## config.mk

```make
export PLATFORM = ihp-sg13g2
export DESIGN_NAME = lu_sweep_seq_flat
export DESIGN_NICKNAME = d
export VERILOG_FILES = /design/src/rtl/lu_sweep_seq_pkg.sv /design/src/rtl/lu_sweep_seq_if.sv /design/src/rtl/lu_sweep_seq_core.sv /design/src/rtl/lu_sweep_seq.sv /design/src/flat_wrapper.sv
export SDC_FILE = /design/constraint.sdc
export NUM_CORES = 1
export LEC_CHECK = 0
export BUFFER_PORTS_ARGS = -buffer_cell sg13g2_buf_2
export CAP_MARGIN = 0
export CORE_MARGIN = 20
export CORE_UTILIZATION = 47
export CTS_CLUSTER_DIAMETER = 40
export DETAILED_ROUTE_END_ITERATION = 7
export PLACE_DENSITY_LB_ADDON = 0.2
export SLEW_MARGIN = 15
export SYNTH_ARGS = -nofsm -noshare
export SYNTH_HDL_FRONTEND = slang
export SYNTH_SLANG_ARGS = --single-unit
```

## constraint.sdc

```tcl
create_clock -name clk -period 0.96 [get_ports clk]
set_input_delay 0.096 -clock clk [delete_from_list [all_inputs] [get_ports clk]]
set_output_delay 0.096 -clock clk [all_outputs]
set_load 0.02 [all_outputs]
```

## src/rtl/lu_sweep_seq_pkg.sv

```systemverilog
// Shared constants for the logic-unit sweep sequencer: FSM state codes and
// the op_sel encoding presented to the combinational logic core.
package lu_sweep_seq_pkg;

    typedef logic [1:0] state_t;
    typedef logic [1:0] op_t;

    localparam state_t IDLE = 2'd0;
    localparam state_t RUN  = 2'd1;
    localparam state_t DONE = 2'd2;

    // op_sel = {sel_grupo, sel_porta}
    localparam op_t OP_NAND = 2'b00;
    localparam op_t OP_AND  = 2'b01;
    localparam op_t OP_NOR  = 2'b10;
    localparam op_t OP_OR   = 2'b11;

endpackage

```

## src/rtl/lu_sweep_seq_if.sv

```systemverilog
// Handshake, operand and result bundle of the sweep sequencer; the consumer
// side uses the master modport, the sequencer the slave modport.
interface lu_sweep_seq_if #(
    parameter int unsigned WIDTH = 4
);

    logic             start;
    logic [WIDTH-1:0] a;
    logic [WIDTH-1:0] b;
    logic             ready;
    logic             busy;
    logic             valid;
    logic             ack;
    logic [WIDTH-1:0] res_nand;
    logic [WIDTH-1:0] res_and;
    logic [WIDTH-1:0] res_nor;
    logic [WIDTH-1:0] res_or;
    logic [1:0]       op_sel;

    modport master (
        output start, a, b, ack,
        input  ready, busy, valid, res_nand, res_and, res_nor, res_or, op_sel
    );

    modport slave (
        input  start, a, b, ack,
        output ready, busy, valid, res_nand, res_and, res_nor, res_or, op_sel
    );

endinterface

```

## src/rtl/lu_sweep_seq_core.sv

```systemverilog
// Combinational logic core: applies the bitwise operation selected by op_sel
// to a and b.
import lu_sweep_seq_pkg::*;

module lu_core #(
    parameter int unsigned WIDTH = 4
) (
    input  logic [WIDTH-1:0] a,
    input  logic [WIDTH-1:0] b,
    input  logic [1:0]       op_sel,
    output logic [WIDTH-1:0] y
);

    always_comb begin
        y = '0;
        case (op_sel)
            OP_NAND: y = ~(a & b);
            OP_AND:  y = a & b;
            OP_NOR:  y = ~(a | b);
            OP_OR:   y = a | b;
            default: y = '0;
        endcase
    end

endmodule

```

## src/rtl/lu_sweep_seq.sv

```systemverilog
// Sweep sequencer: latches a/b on an accepted start, steps the logic core
// through all four operations and holds the captured results until ack.
import lu_sweep_seq_pkg::*;

module lu_sweep_seq #(
    parameter int unsigned WIDTH = 4
) (
    input  logic          clk,
    input  logic          rst_n,
    lu_sweep_seq_if.slave bus
);

    state_t           state;
    logic [1:0]       cnt;
    logic [WIDTH-1:0] a_q;
    logic [WIDTH-1:0] b_q;
    logic [WIDTH-1:0] core_y;
    logic [1:0]       op_sel;
    logic [WIDTH-1:0] res_nand;
    logic [WIDTH-1:0] res_and;
    logic [WIDTH-1:0] res_nor;
    logic [WIDTH-1:0] res_or;

    assign op_sel = (state == RUN) ? cnt : OP_NAND;

    lu_core #(.WIDTH(WIDTH)) u_core (
        .a      (a_q),
        .b      (b_q),
        .op_sel (op_sel),
        .y      (core_y)
    );

    always_ff @(posedge clk or negedge rst_n) begin
        if (!rst_n) begin
            state    <= IDLE;
            cnt      <= '0;
            a_q      <= '0;
            b_q      <= '0;
            res_nand <= '0;
            res_and  <= '0;
            res_nor  <= '0;
            res_or   <= '0;
        end else begin
            case (state)
                IDLE: begin
                    if (bus.start) begin
                        a_q   <= bus.a;
                        b_q   <= bus.b;
                        cnt   <= '0;
                        state <= RUN;
                    end
                end
                RUN: begin
                    // cnt doubles as op_sel, so it also picks the result slot
                    case (cnt)
                        OP_NAND: res_nand <= core_y;
                        OP_AND:  res_and  <= core_y;
                        OP_NOR:  res_nor  <= core_y;
                        default: res_or   <= core_y;
                    endcase
                    cnt <= cnt + 2'd1;
                    if (cnt == 2'd3) begin
                        state <= DONE;
                    end
                end
                DONE: begin
                    if (bus.ack) begin
                        state <= IDLE;
                    end
                end
                default: state <= IDLE;
            endcase
        end
    end

    assign bus.ready    = (state == IDLE);
    assign bus.busy     = (state == RUN);
    assign bus.valid    = (state == DONE);
    assign bus.op_sel   = op_sel;
    assign bus.res_nand = res_nand;
    assign bus.res_and  = res_and;
    assign bus.res_nor  = res_nor;
    assign bus.res_or   = res_or;

endmodule

```

## src/flat_wrapper.sv

```systemverilog
// flat-port wrapper written by rule: the top's interface ports become plain ports
module lu_sweep_seq_flat 
#(
    parameter int unsigned WIDTH = 4
)
  (clk, rst_n, bus_start, bus_a, bus_b, bus_ack, bus_ready, bus_busy, bus_valid, bus_res_nand, bus_res_and, bus_res_nor, bus_res_or, bus_op_sel);
  lu_sweep_seq_if #(.WIDTH(WIDTH)) bus_i ();
  input  logic clk;
  input  logic rst_n;
  input wire logic [$bits(bus_i.start)-1:0] bus_start;
  input wire logic [$bits(bus_i.a)-1:0] bus_a;
  input wire logic [$bits(bus_i.b)-1:0] bus_b;
  input wire logic [$bits(bus_i.ack)-1:0] bus_ack;
  output wire logic [$bits(bus_i.ready)-1:0] bus_ready;
  output wire logic [$bits(bus_i.busy)-1:0] bus_busy;
  output wire logic [$bits(bus_i.valid)-1:0] bus_valid;
  output wire logic [$bits(bus_i.res_nand)-1:0] bus_res_nand;
  output wire logic [$bits(bus_i.res_and)-1:0] bus_res_and;
  output wire logic [$bits(bus_i.res_nor)-1:0] bus_res_nor;
  output wire logic [$bits(bus_i.res_or)-1:0] bus_res_or;
  output wire logic [$bits(bus_i.op_sel)-1:0] bus_op_sel;
  assign bus_i.start = bus_start;
  assign bus_i.a = bus_a;
  assign bus_i.b = bus_b;
  assign bus_i.ack = bus_ack;
  assign bus_ready = bus_i.ready;
  assign bus_busy = bus_i.busy;
  assign bus_valid = bus_i.valid;
  assign bus_res_nand = bus_i.res_nand;
  assign bus_res_and = bus_i.res_and;
  assign bus_res_nor = bus_i.res_nor;
  assign bus_res_or = bus_i.res_or;
  assign bus_op_sel = bus_i.op_sel;
  lu_sweep_seq #(.WIDTH(WIDTH)) u_core (.clk(clk), .rst_n(rst_n), .bus(bus_i));
endmodule
```

==> results.cfg, run 1 <==
[worst_setup_path]
start_kind = flop
critPathSlowestCell = dfrbpq_1
path_class = flop to output pin
worst_ep_arrival_time_ns = 0.86
cpPeakStageDelay_ns = 0.20
path_cells = nor2b_2 > buf_8 > and2_1 > buf_2
required_ns = 0.86
cp-end-kind = output pin
crit_fanout = 5

[power_and_ir_drop]
switchingPower_w = 0.00118
p_comb_share_pct = 35.6
p_clk_share_pct = 7.5
vdd_ir_drop_max_mv = 9.74
p_total_w = 0.00443
p_seq_share_pct = 56.9
p_leak_nw = 125
swShare_pct = 26.7
pwr_density_cell_nw_per_um2 = 1700
intPower_w = 0.00325

[drt]
totalWireLength_um = 3940
avgRoutedWirePerCell_um = 28.1
vias_per_cell = 5.69
ant_nets = 0
wl_metal3_um = 1610
vias = 797
drc = 0
route.metal4.wl_um = 42
dr.pass1.iters = 4
drt-metal2-wl_um = 2290
drtIter0Drc = 15

[final_layout]
drive_above_1_share_pct = 31.4
finalNetCount = 154
mostFrequentLayoutCells = 38 x buf_2, 27 x dfrbpq_1, 24 x mux2_1
diodes = 0
syn2layout_area_growth_pct = 17.4
final_core_util_pct = 59.5
final_common_cell = buf_2

[sta]
report.final.slew_viol_count = 0
rsz0062_at_grt = true
drv_fanout = 0
slew_headroom_pct = 90.8
fmax_ghz = 1.05
final-setup-viol-count = 0
final-hold-violation-count = 0
worst_pin_slew_ns = 0.230
period_share_pct = 99.4
finClkSkew_ns = 0.00393
finalCriticalPeriod_ns = 0.954
setup_slack_ns = 0.00607

[logic_synthesis]
synth_comb_area_leader = multiplexers
ys_ff_latch = 28
syn_area_per_cell_um2 = 23.6
synth.yosys.seq_area_share_pct = 61.8
ys_types = 19
synth_fp_nets = 106
syn_area_um2 = 2220
synthMuxAreaShare_pct = 19.6
synthCells = 94
synth_compound_area_share_pct = 1.47
synth_xor_xnor_area_share_pct = 0.654
yosys.area_share.simple_pct = 13.5
ys_warn_count = 1

[global_routing]
globalRouteOverflowTotal = 0
grt_max_degree = 9
grtUsageTotal_pct = 4.81
grt_pass1_wl_um = 6110
grt_pass1_vias = 886
antenna_found_initial = 0

[floorplan]
start_util_pct = 50.7
die_y_um = 109
tap_cells = 0
io_pins = 33
core_um2 = 4380
die_w_um = 109
rows = 17
dieArea_um2 = 11800

[clock_tree]
cts_tree = done
path_clk_slew_ns = 0.08
cts_max_path_buffers = 2
cts.hold.buffers_added = 0
cts_max_level = 2
cts_num_sinks = 28
clock-root-buffer = buf_2
worst_skew_pair.late_latency_ns = 0.21
cts_buffers = 5

[placed_design]
dpl_worst_slack_ns = 0.0770
place_congestion = 0.511
dp_hpwl_um = 3130
portBuffers = 32

[status]
status = completed

[flow_run]
maxCapViolations = 0

[worst_hold_path]
hold_class = primary input to flop
==> critical path, delay by kind of cell (launching register included) <==
family | cells | cell delay, ns
buf+inv | 2 | 0.21
flops | 1 | 0.20
simple gates | 2 | 0.24
==> power by group through the flow <==
stage / sequential, W / clock (W) / combinational [W]
final: 0.00252 / 0.000333 / 0.00158
after global routing: 0.00257 / 0.000382 / 0.00170
after CTS: 0.00253 / 0.000341 / 0.00158
after detailed placement: 0.00256 / 0 / 0.00150
after global placement: 0.00255 / 0 / 0.00147
after floorplan: 0.00265 / 0 / 0.000971
==> registers in the layout, summed over array words and instances, names as in the netlist <==
signal and cells:
u_core.b_q 4, u_core.a_q 4, u_core.bus.res_nor 4, u_core.bus.res_and 4, u_core.cnt 2, u_core.bus.res_nand 4, u_core.state 2, u_core.bus.res_or 4
==> metal layers <==
metal | part of all wire [%] | track usage, % | up-vias
Metal3 | 41 | 7.08 | 8
Metal1 | - | - | 432
Metal2 | 58 | 13.0 | 357
Metal4 | 1.1 | 0 | 0
Metal5 | 0 | 0 | -
==> cells in the mapped netlist, drive strengths merged <==
| cell | n | area (µm²) |
|---|---|---|
| a21o | 1 | 12.7 |
| a22oi | 1 | 10.8 |
| and2 | 9 | 81.6 |
| and3 | 1 | 12.7 |
| buf | 4 | 65.3 |
| dfrbpq | 28 | 1370 |
| mux2 | 24 | 435 |
| nand2 | 6 | 47.2 |
| nand2b | 2 | 18.1 |
| nand3 | 1 | 9.07 |
| nor2 | 7 | 54.4 |
| nor2b | 4 | 39.9 |
| o21ai | 1 | 9.07 |
| or2 | 4 | 36.3 |
| xor2 | 1 | 14.5 |
==> cell type report <==
type	count	area, µm²
flip-flops and latches	28	1370
repair buffers	45	403
fillers	234	1770
clock buffers	5	45.4
multi-input cells	62	784
==> worst paths after layout <==
path | end | slack [ns] | start | cells after the start
worst max-delay path | bus_op_sel[1] | 0.006 | u_core.state[0] | 4
worst min-delay path | u_core.state[1] | 0.07 | bus_ack | 3
worst max register to register | u_core.cnt[0] | 0.04 | u_core.state[0] | 6
worst min register to register | u_core.state[0] | 0.30 | u_core.state[1] | 1
max in group asynchronous | u_core.cnt[1] | 0.54 | rst_n | 2
min in group asynchronous | u_core.a_q[1] | 0.12 | rst_n | 1
==> through the flow <==
step           hold slack, ns  instances  area, µm²  setup TNS, ns
4_1_cts                0.0583        138       2590       -0.00700
3_3_place_gp            0.288        132       2520              0
6_report               0.0660        140       2610              0
5_1_grt                0.0439        140       2610         -0.244
2_1_floorplan           0.193         94       2220              0
3_5_place_dp            0.289        132       2520              0
==> cell families (layout without fill, tap and decap cells) <==
logic type      after synthesis  count (layout)
xor+xnor                      1               1
simple gates                 34              34
compound gates                3               3
mux                          24              24
buf+inv                       4              50
flops                        28              28
==> timing repair <==
| action | CTS | global route |
|---|---|---|
| endpoints found under the setup margin | 2 | 13 |
| setup buffers | 1 | 2 |
| gates cloned | 0 | 0 |
| gates resized for setup | 3 | 1 |
Power figures use the tool's default switching activity.
==> run 2: changes to the inputs <==
CORE_UTILIZATION = 52   (was 47)
clock period = 0.9 ns   (was 0.96 ns; I/O delays follow)
==> results.cfg, run 2 (synthesized netlist as in run 1, its figures left out) <==
[sta]
rsz0062_at_grt = true
period_share_pct = 103
finClkSkew_ns = 0.00666
drv_fanout = 0
setup_slack_ns = -0.0273
slew_headroom_pct = 91.5
fmax_ghz = 1.08
final-hold-violation-count = 0
worst_pin_slew_ns = 0.213
finalCriticalPeriod_ns = 0.927
final-setup-viol-count = 6
whs_ns = 0.0603
report.final.slew_viol_count = 0

[drt]
ant_nets = 0
vias_per_cell = 5.53
dr.pass1.iters = 4
drtIter0Drc = 60
drc = 0
vias = 802
totalWireLength_um = 4020
avgRoutedWirePerCell_um = 27.7

[global_routing]
grt_max_degree = 9
grtUsageTotal_pct = 5.33
grt_pass1_vias = 891
grt_pass1_wl_um = 6120
globalRouteOverflowTotal = 0
antenna_found_initial = 0

[worst_setup_path]
path_class = flop to flop
start_kind = flop
crit_fanout = 5
cp-end-kind = flop
worst_ep_arrival_time_ns = 1.03
required_ns = 1.00

[power_and_ir_drop]
swShare_pct = 26.7
intPower_w = 0.00357
vdd_ir_drop_max_mv = 11.7
p_seq_share_pct = 55.4
p_leak_nw = 96.4
p_comb_share_pct = 36.3
p_total_w = 0.00488
p_clk_share_pct = 8.2
switchingPower_w = 0.00130
pwr_density_cell_nw_per_um2 = 1830

[placed_design]
dp_hpwl_um = 2970
portBuffers = 32
place_congestion = 0.493

[floorplan]
tap_cells = 0
core_um2 = 3920
rows = 16
start_util_pct = 56.6
dieArea_um2 = 11100
io_pins = 33
die_y_um = 105
die_w_um = 105

[clock_tree]
cts_num_sinks = 28
cts.hold.buffers_added = 0
clock-root-buffer = buf_2
path_clk_slew_ns = 0.08
cts_max_path_buffers = 2
cts_max_level = 2
cts_tree = done
cts_buffers = 5
worst_skew_pair.late_latency_ns = 0.21

[final_layout]
fillers = 182
multiInputGateArea_um2 = 789
mostFrequentLayoutCells = 37 x buf_2, 27 x dfrbpq_1, 24 x mux2_1
diodes = 0
syn2layout_area_growth_pct = 20.3
regArea_um2 = 1370
drive_above_1_share_pct = 32.4
finalNetCount = 156
final_common_cell = buf_2

[status]
violations = setup timing
status = finished, violations left

[worst_hold_path]
hold_class = primary input to flop

[flow_run]
maxCapViolations = 0
-- run 2: metrics by stage --
| stage | worst slack (ns) | std cells | setup TNS (ns) | utilization (%) | instance area (µm²) |
|---|---|---|---|---|---|
| floorplan | 0.0216 | 94 | 0 | - | 2220 |
| global placement | 0.0488 | 130 | 0 | 63.9 | 2510 |
| detailed placement | 0.0136 | 130 | 0 | 63.9 | 2510 |
| CTS | -0.0107 | 142 | -0.0200 | 67.0 | 2630 |
| global route | -0.0919 | 145 | -0.550 | 68.1 | 2670 |
| finish | -0.0273 | 145 | -0.0681 | 68.1 | 2670 |
-- run 2: layout make-up --
class	instances	area share (%)
multi-input cells	62	29.6
flip-flops and latches	28	51.5
repair buffers	47	16.5
clock buffers	8	2.52
-- run 2: worst paths after layout --
path / slack (ns) / from / to / cells past startpoint
max: -0.03 / u_core.state[0] / u_core.bus.res_or[3] / 4
min: 0.06 / bus_ack / u_core.state[1] / 3
max reg2reg: -0.03 / u_core.state[0] / u_core.bus.res_or[3] / 4
min reg2reg: 0.33 / u_core.bus.res_and[3] / u_core.bus.res_and[3] / 1
max in group asynchronous: 0.51 / rst_n / u_core.bus.res_nand[2] / 2
min in group asynchronous: 0.10 / rst_n / u_core.state[0] / 1
-- run 2: repair_timing --
item                       CTS  global route
setup buffers                4             3
setup endpoints to repair    5            20
resized for setup            5             3
pin swaps                    0             1
-- run 2: per-layer routing --
metal	up-vias	routed length (µm)	GRT usage [%]
Metal2	352	2330	13.8
Metal3	11	1660	8.23
Metal4	0	31	0
Metal1	439	-	-
Metal5	-	0	0
-- run 2: power groups by stage --
stage | combinational (W) | clock, W | sequential (W)
6_report | 0.00177 | 0.000400 | 0.00270
4_1_cts | 0.00170 | 0.000413 | 0.00271
3_3_place_gp | 0.00154 | 0 | 0.00274
5_1_grt | 0.00192 | 0.000456 | 0.00275
3_5_place_dp | 0.00159 | 0 | 0.00275
2_1_floorplan | 0.00104 | 0 | 0.00283
-- run 2: critical path: stages (launching register included) --
cell and delay, ns:
dfrbpq_2 0.21, nor2b_2 0.11, buf_1 0.08, and3_1 0.21
mux2_1 0.20
==> run 3: changes to the inputs <==
CORE_UTILIZATION = 56   (was 52)
clock period = 1.1 ns   (was 0.9 ns; I/O delays follow)
==> results.cfg, run 3 (synthesized netlist as in run 1, its figures left out) <==
[drt]
ant_nets = 0
drt-metal2-wl_um = 2010
wl_metal3_um = 1720
route.metal4.wl_um = 65
vias_per_cell = 6.02
drc = 0
dr.pass1.iters = 4
drtIter0Drc = 86
totalWireLength_um = 3790
avgRoutedWirePerCell_um = 28.5
vias = 800

[worst_setup_path]
cp-end-kind = output pin
required_ns = 0.99
path_class = flop to output pin
start_kind = flop
crit_fanout = 5
worst_ep_arrival_time_ns = 0.90

[final_layout]
final_common_cell = buf_2
finalNonFillerCells = 133
mostFrequentLayoutCells = 38 x buf_2, 27 x dfrbpq_1, 24 x mux2_1
diodes = 0
multiInputGateArea_um2 = 782
regArea_um2 = 1370
final_core_util_pct = 71.7
syn2layout_area_growth_pct = 14.3
finalNetCount = 147
drive_above_1_share_pct = 31.6
fillers = 163

[sta]
report.final.slew_viol_count = 0
fmax_ghz = 0.988
period_share_pct = 92.0
finClkSkew_ns = 0.00827
slew_headroom_pct = 91.1
setup-tns-final_ns = 0
setup_slack_ns = 0.0881
worst_pin_slew_ns = 0.224
final-setup-viol-count = 0
drv_fanout = 0
final-hold-violation-count = 0
finalCriticalPeriod_ns = 1.01
rsz0062_at_grt = false

[clock_tree]
path_clk_slew_ns = 0.08
cts_max_level = 2
cts_setup_buffers = 0
clock-root-buffer = buf_2
cts_max_path_buffers = 2
worst_skew_pair.late_latency_ns = 0.21
cts_tree = done
cts.hold.buffers_added = 0
cts_buffers = 5
post_cts_resized = 0
cts_num_sinks = 28

[global_routing]
grtUsageTotal_pct = 5.35
globalRouteOverflowTotal = 0
grt_pass1_wl_um = 5880
antenna_found_initial = 0
grt_pass1_vias = 865
grt_max_degree = 9

[floorplan]
core_um2 = 3540
tap_cells = 0
rows = 15
dieArea_um2 = 10600
die_y_um = 103
io_pins = 33
start_util_pct = 62.7
die_w_um = 103

[power_and_ir_drop]
pwr_density_cell_nw_per_um2 = 1490
p_total_w = 0.00378
vdd_ir_drop_max_mv = 11.7
p_leak_nw = 78.1

[placed_design]
place_inst = 128
dp_hpwl_um = 2990
dpl_worst_slack_ns = 0.169
place_congestion = 0.505
portBuffers = 32

[flow_run]
maxCapViolations = 0

[status]
status = completed

[worst_hold_path]
hold_class = primary input to flop
## run 3: changes by cell type in the layout (fill, tap and decap cells not counted), sizes merged
| cell | before | now |
|---|---|---|
| buf | 55 | 43 |
## run 3: worst paths after layout
kind / slack [ns] / to / cells after the start / startpoint
setup reg to reg: 0.18 / u_core.bus.res_and[3] / 3 / u_core.cnt[0]
setup / recovery: 0.09 / bus_op_sel[1] / 4 / u_core.state[0]
hold reg to reg: 0.33 / u_core.state[0] / 1 / u_core.state[1]
min in group asynchronous: 0.12 / u_core.b_q[0] / 1 / rst_n
hold / removal: 0.08 / u_core.b_q[0] / 2 / bus_b[0]
max in group asynchronous: 0.68 / u_core.bus.res_nand[0] / 2 / rst_n
## run 3: power breakdown
group | switching, W | internal (W)
logic | 0.000564 | 0.000694
clock network | 0.000196 | 0.0000916
registers | 0.000252 | 0.00198
total | 0.00101 | 0.00276
## run 3: metal layers
layer	share of wire [%]	vias up	global-route usage [%]
Metal1	-	416	-
Metal5	0	-	0
Metal4	1.7	0	0
Metal2	53	374	14.1
Metal3	45	10	8.04
## run 3: area by class of cell
type | count | share of cell area (%)
multi-input combinational | 62 | 30.8
sequential | 28 | 54.1
clock buffer | 5 | 1.79
timing repair buffer | 38 | 13.2
## run 3: per-stage QoR
| step | cell area (µm²) | hold slack (ns) |
|---|---|---|
| after floorplan | 2220 | 0.207 |
| after detailed placement | 2490 | 0.304 |
| after global placement | 2490 | 0.301 |
| final | 2540 | 0.0791 |
| after CTS | 2530 | 0.0726 |
| after global routing | 2540 | 0.0565 |
## run 3: critical path, cell delays in order, from the launching register on
cell and delay (ns):
dfrbpq_2 0.23, nor2b_2 0.15, buf_2 0.13, and2_1 0.09, buf_2 0.10
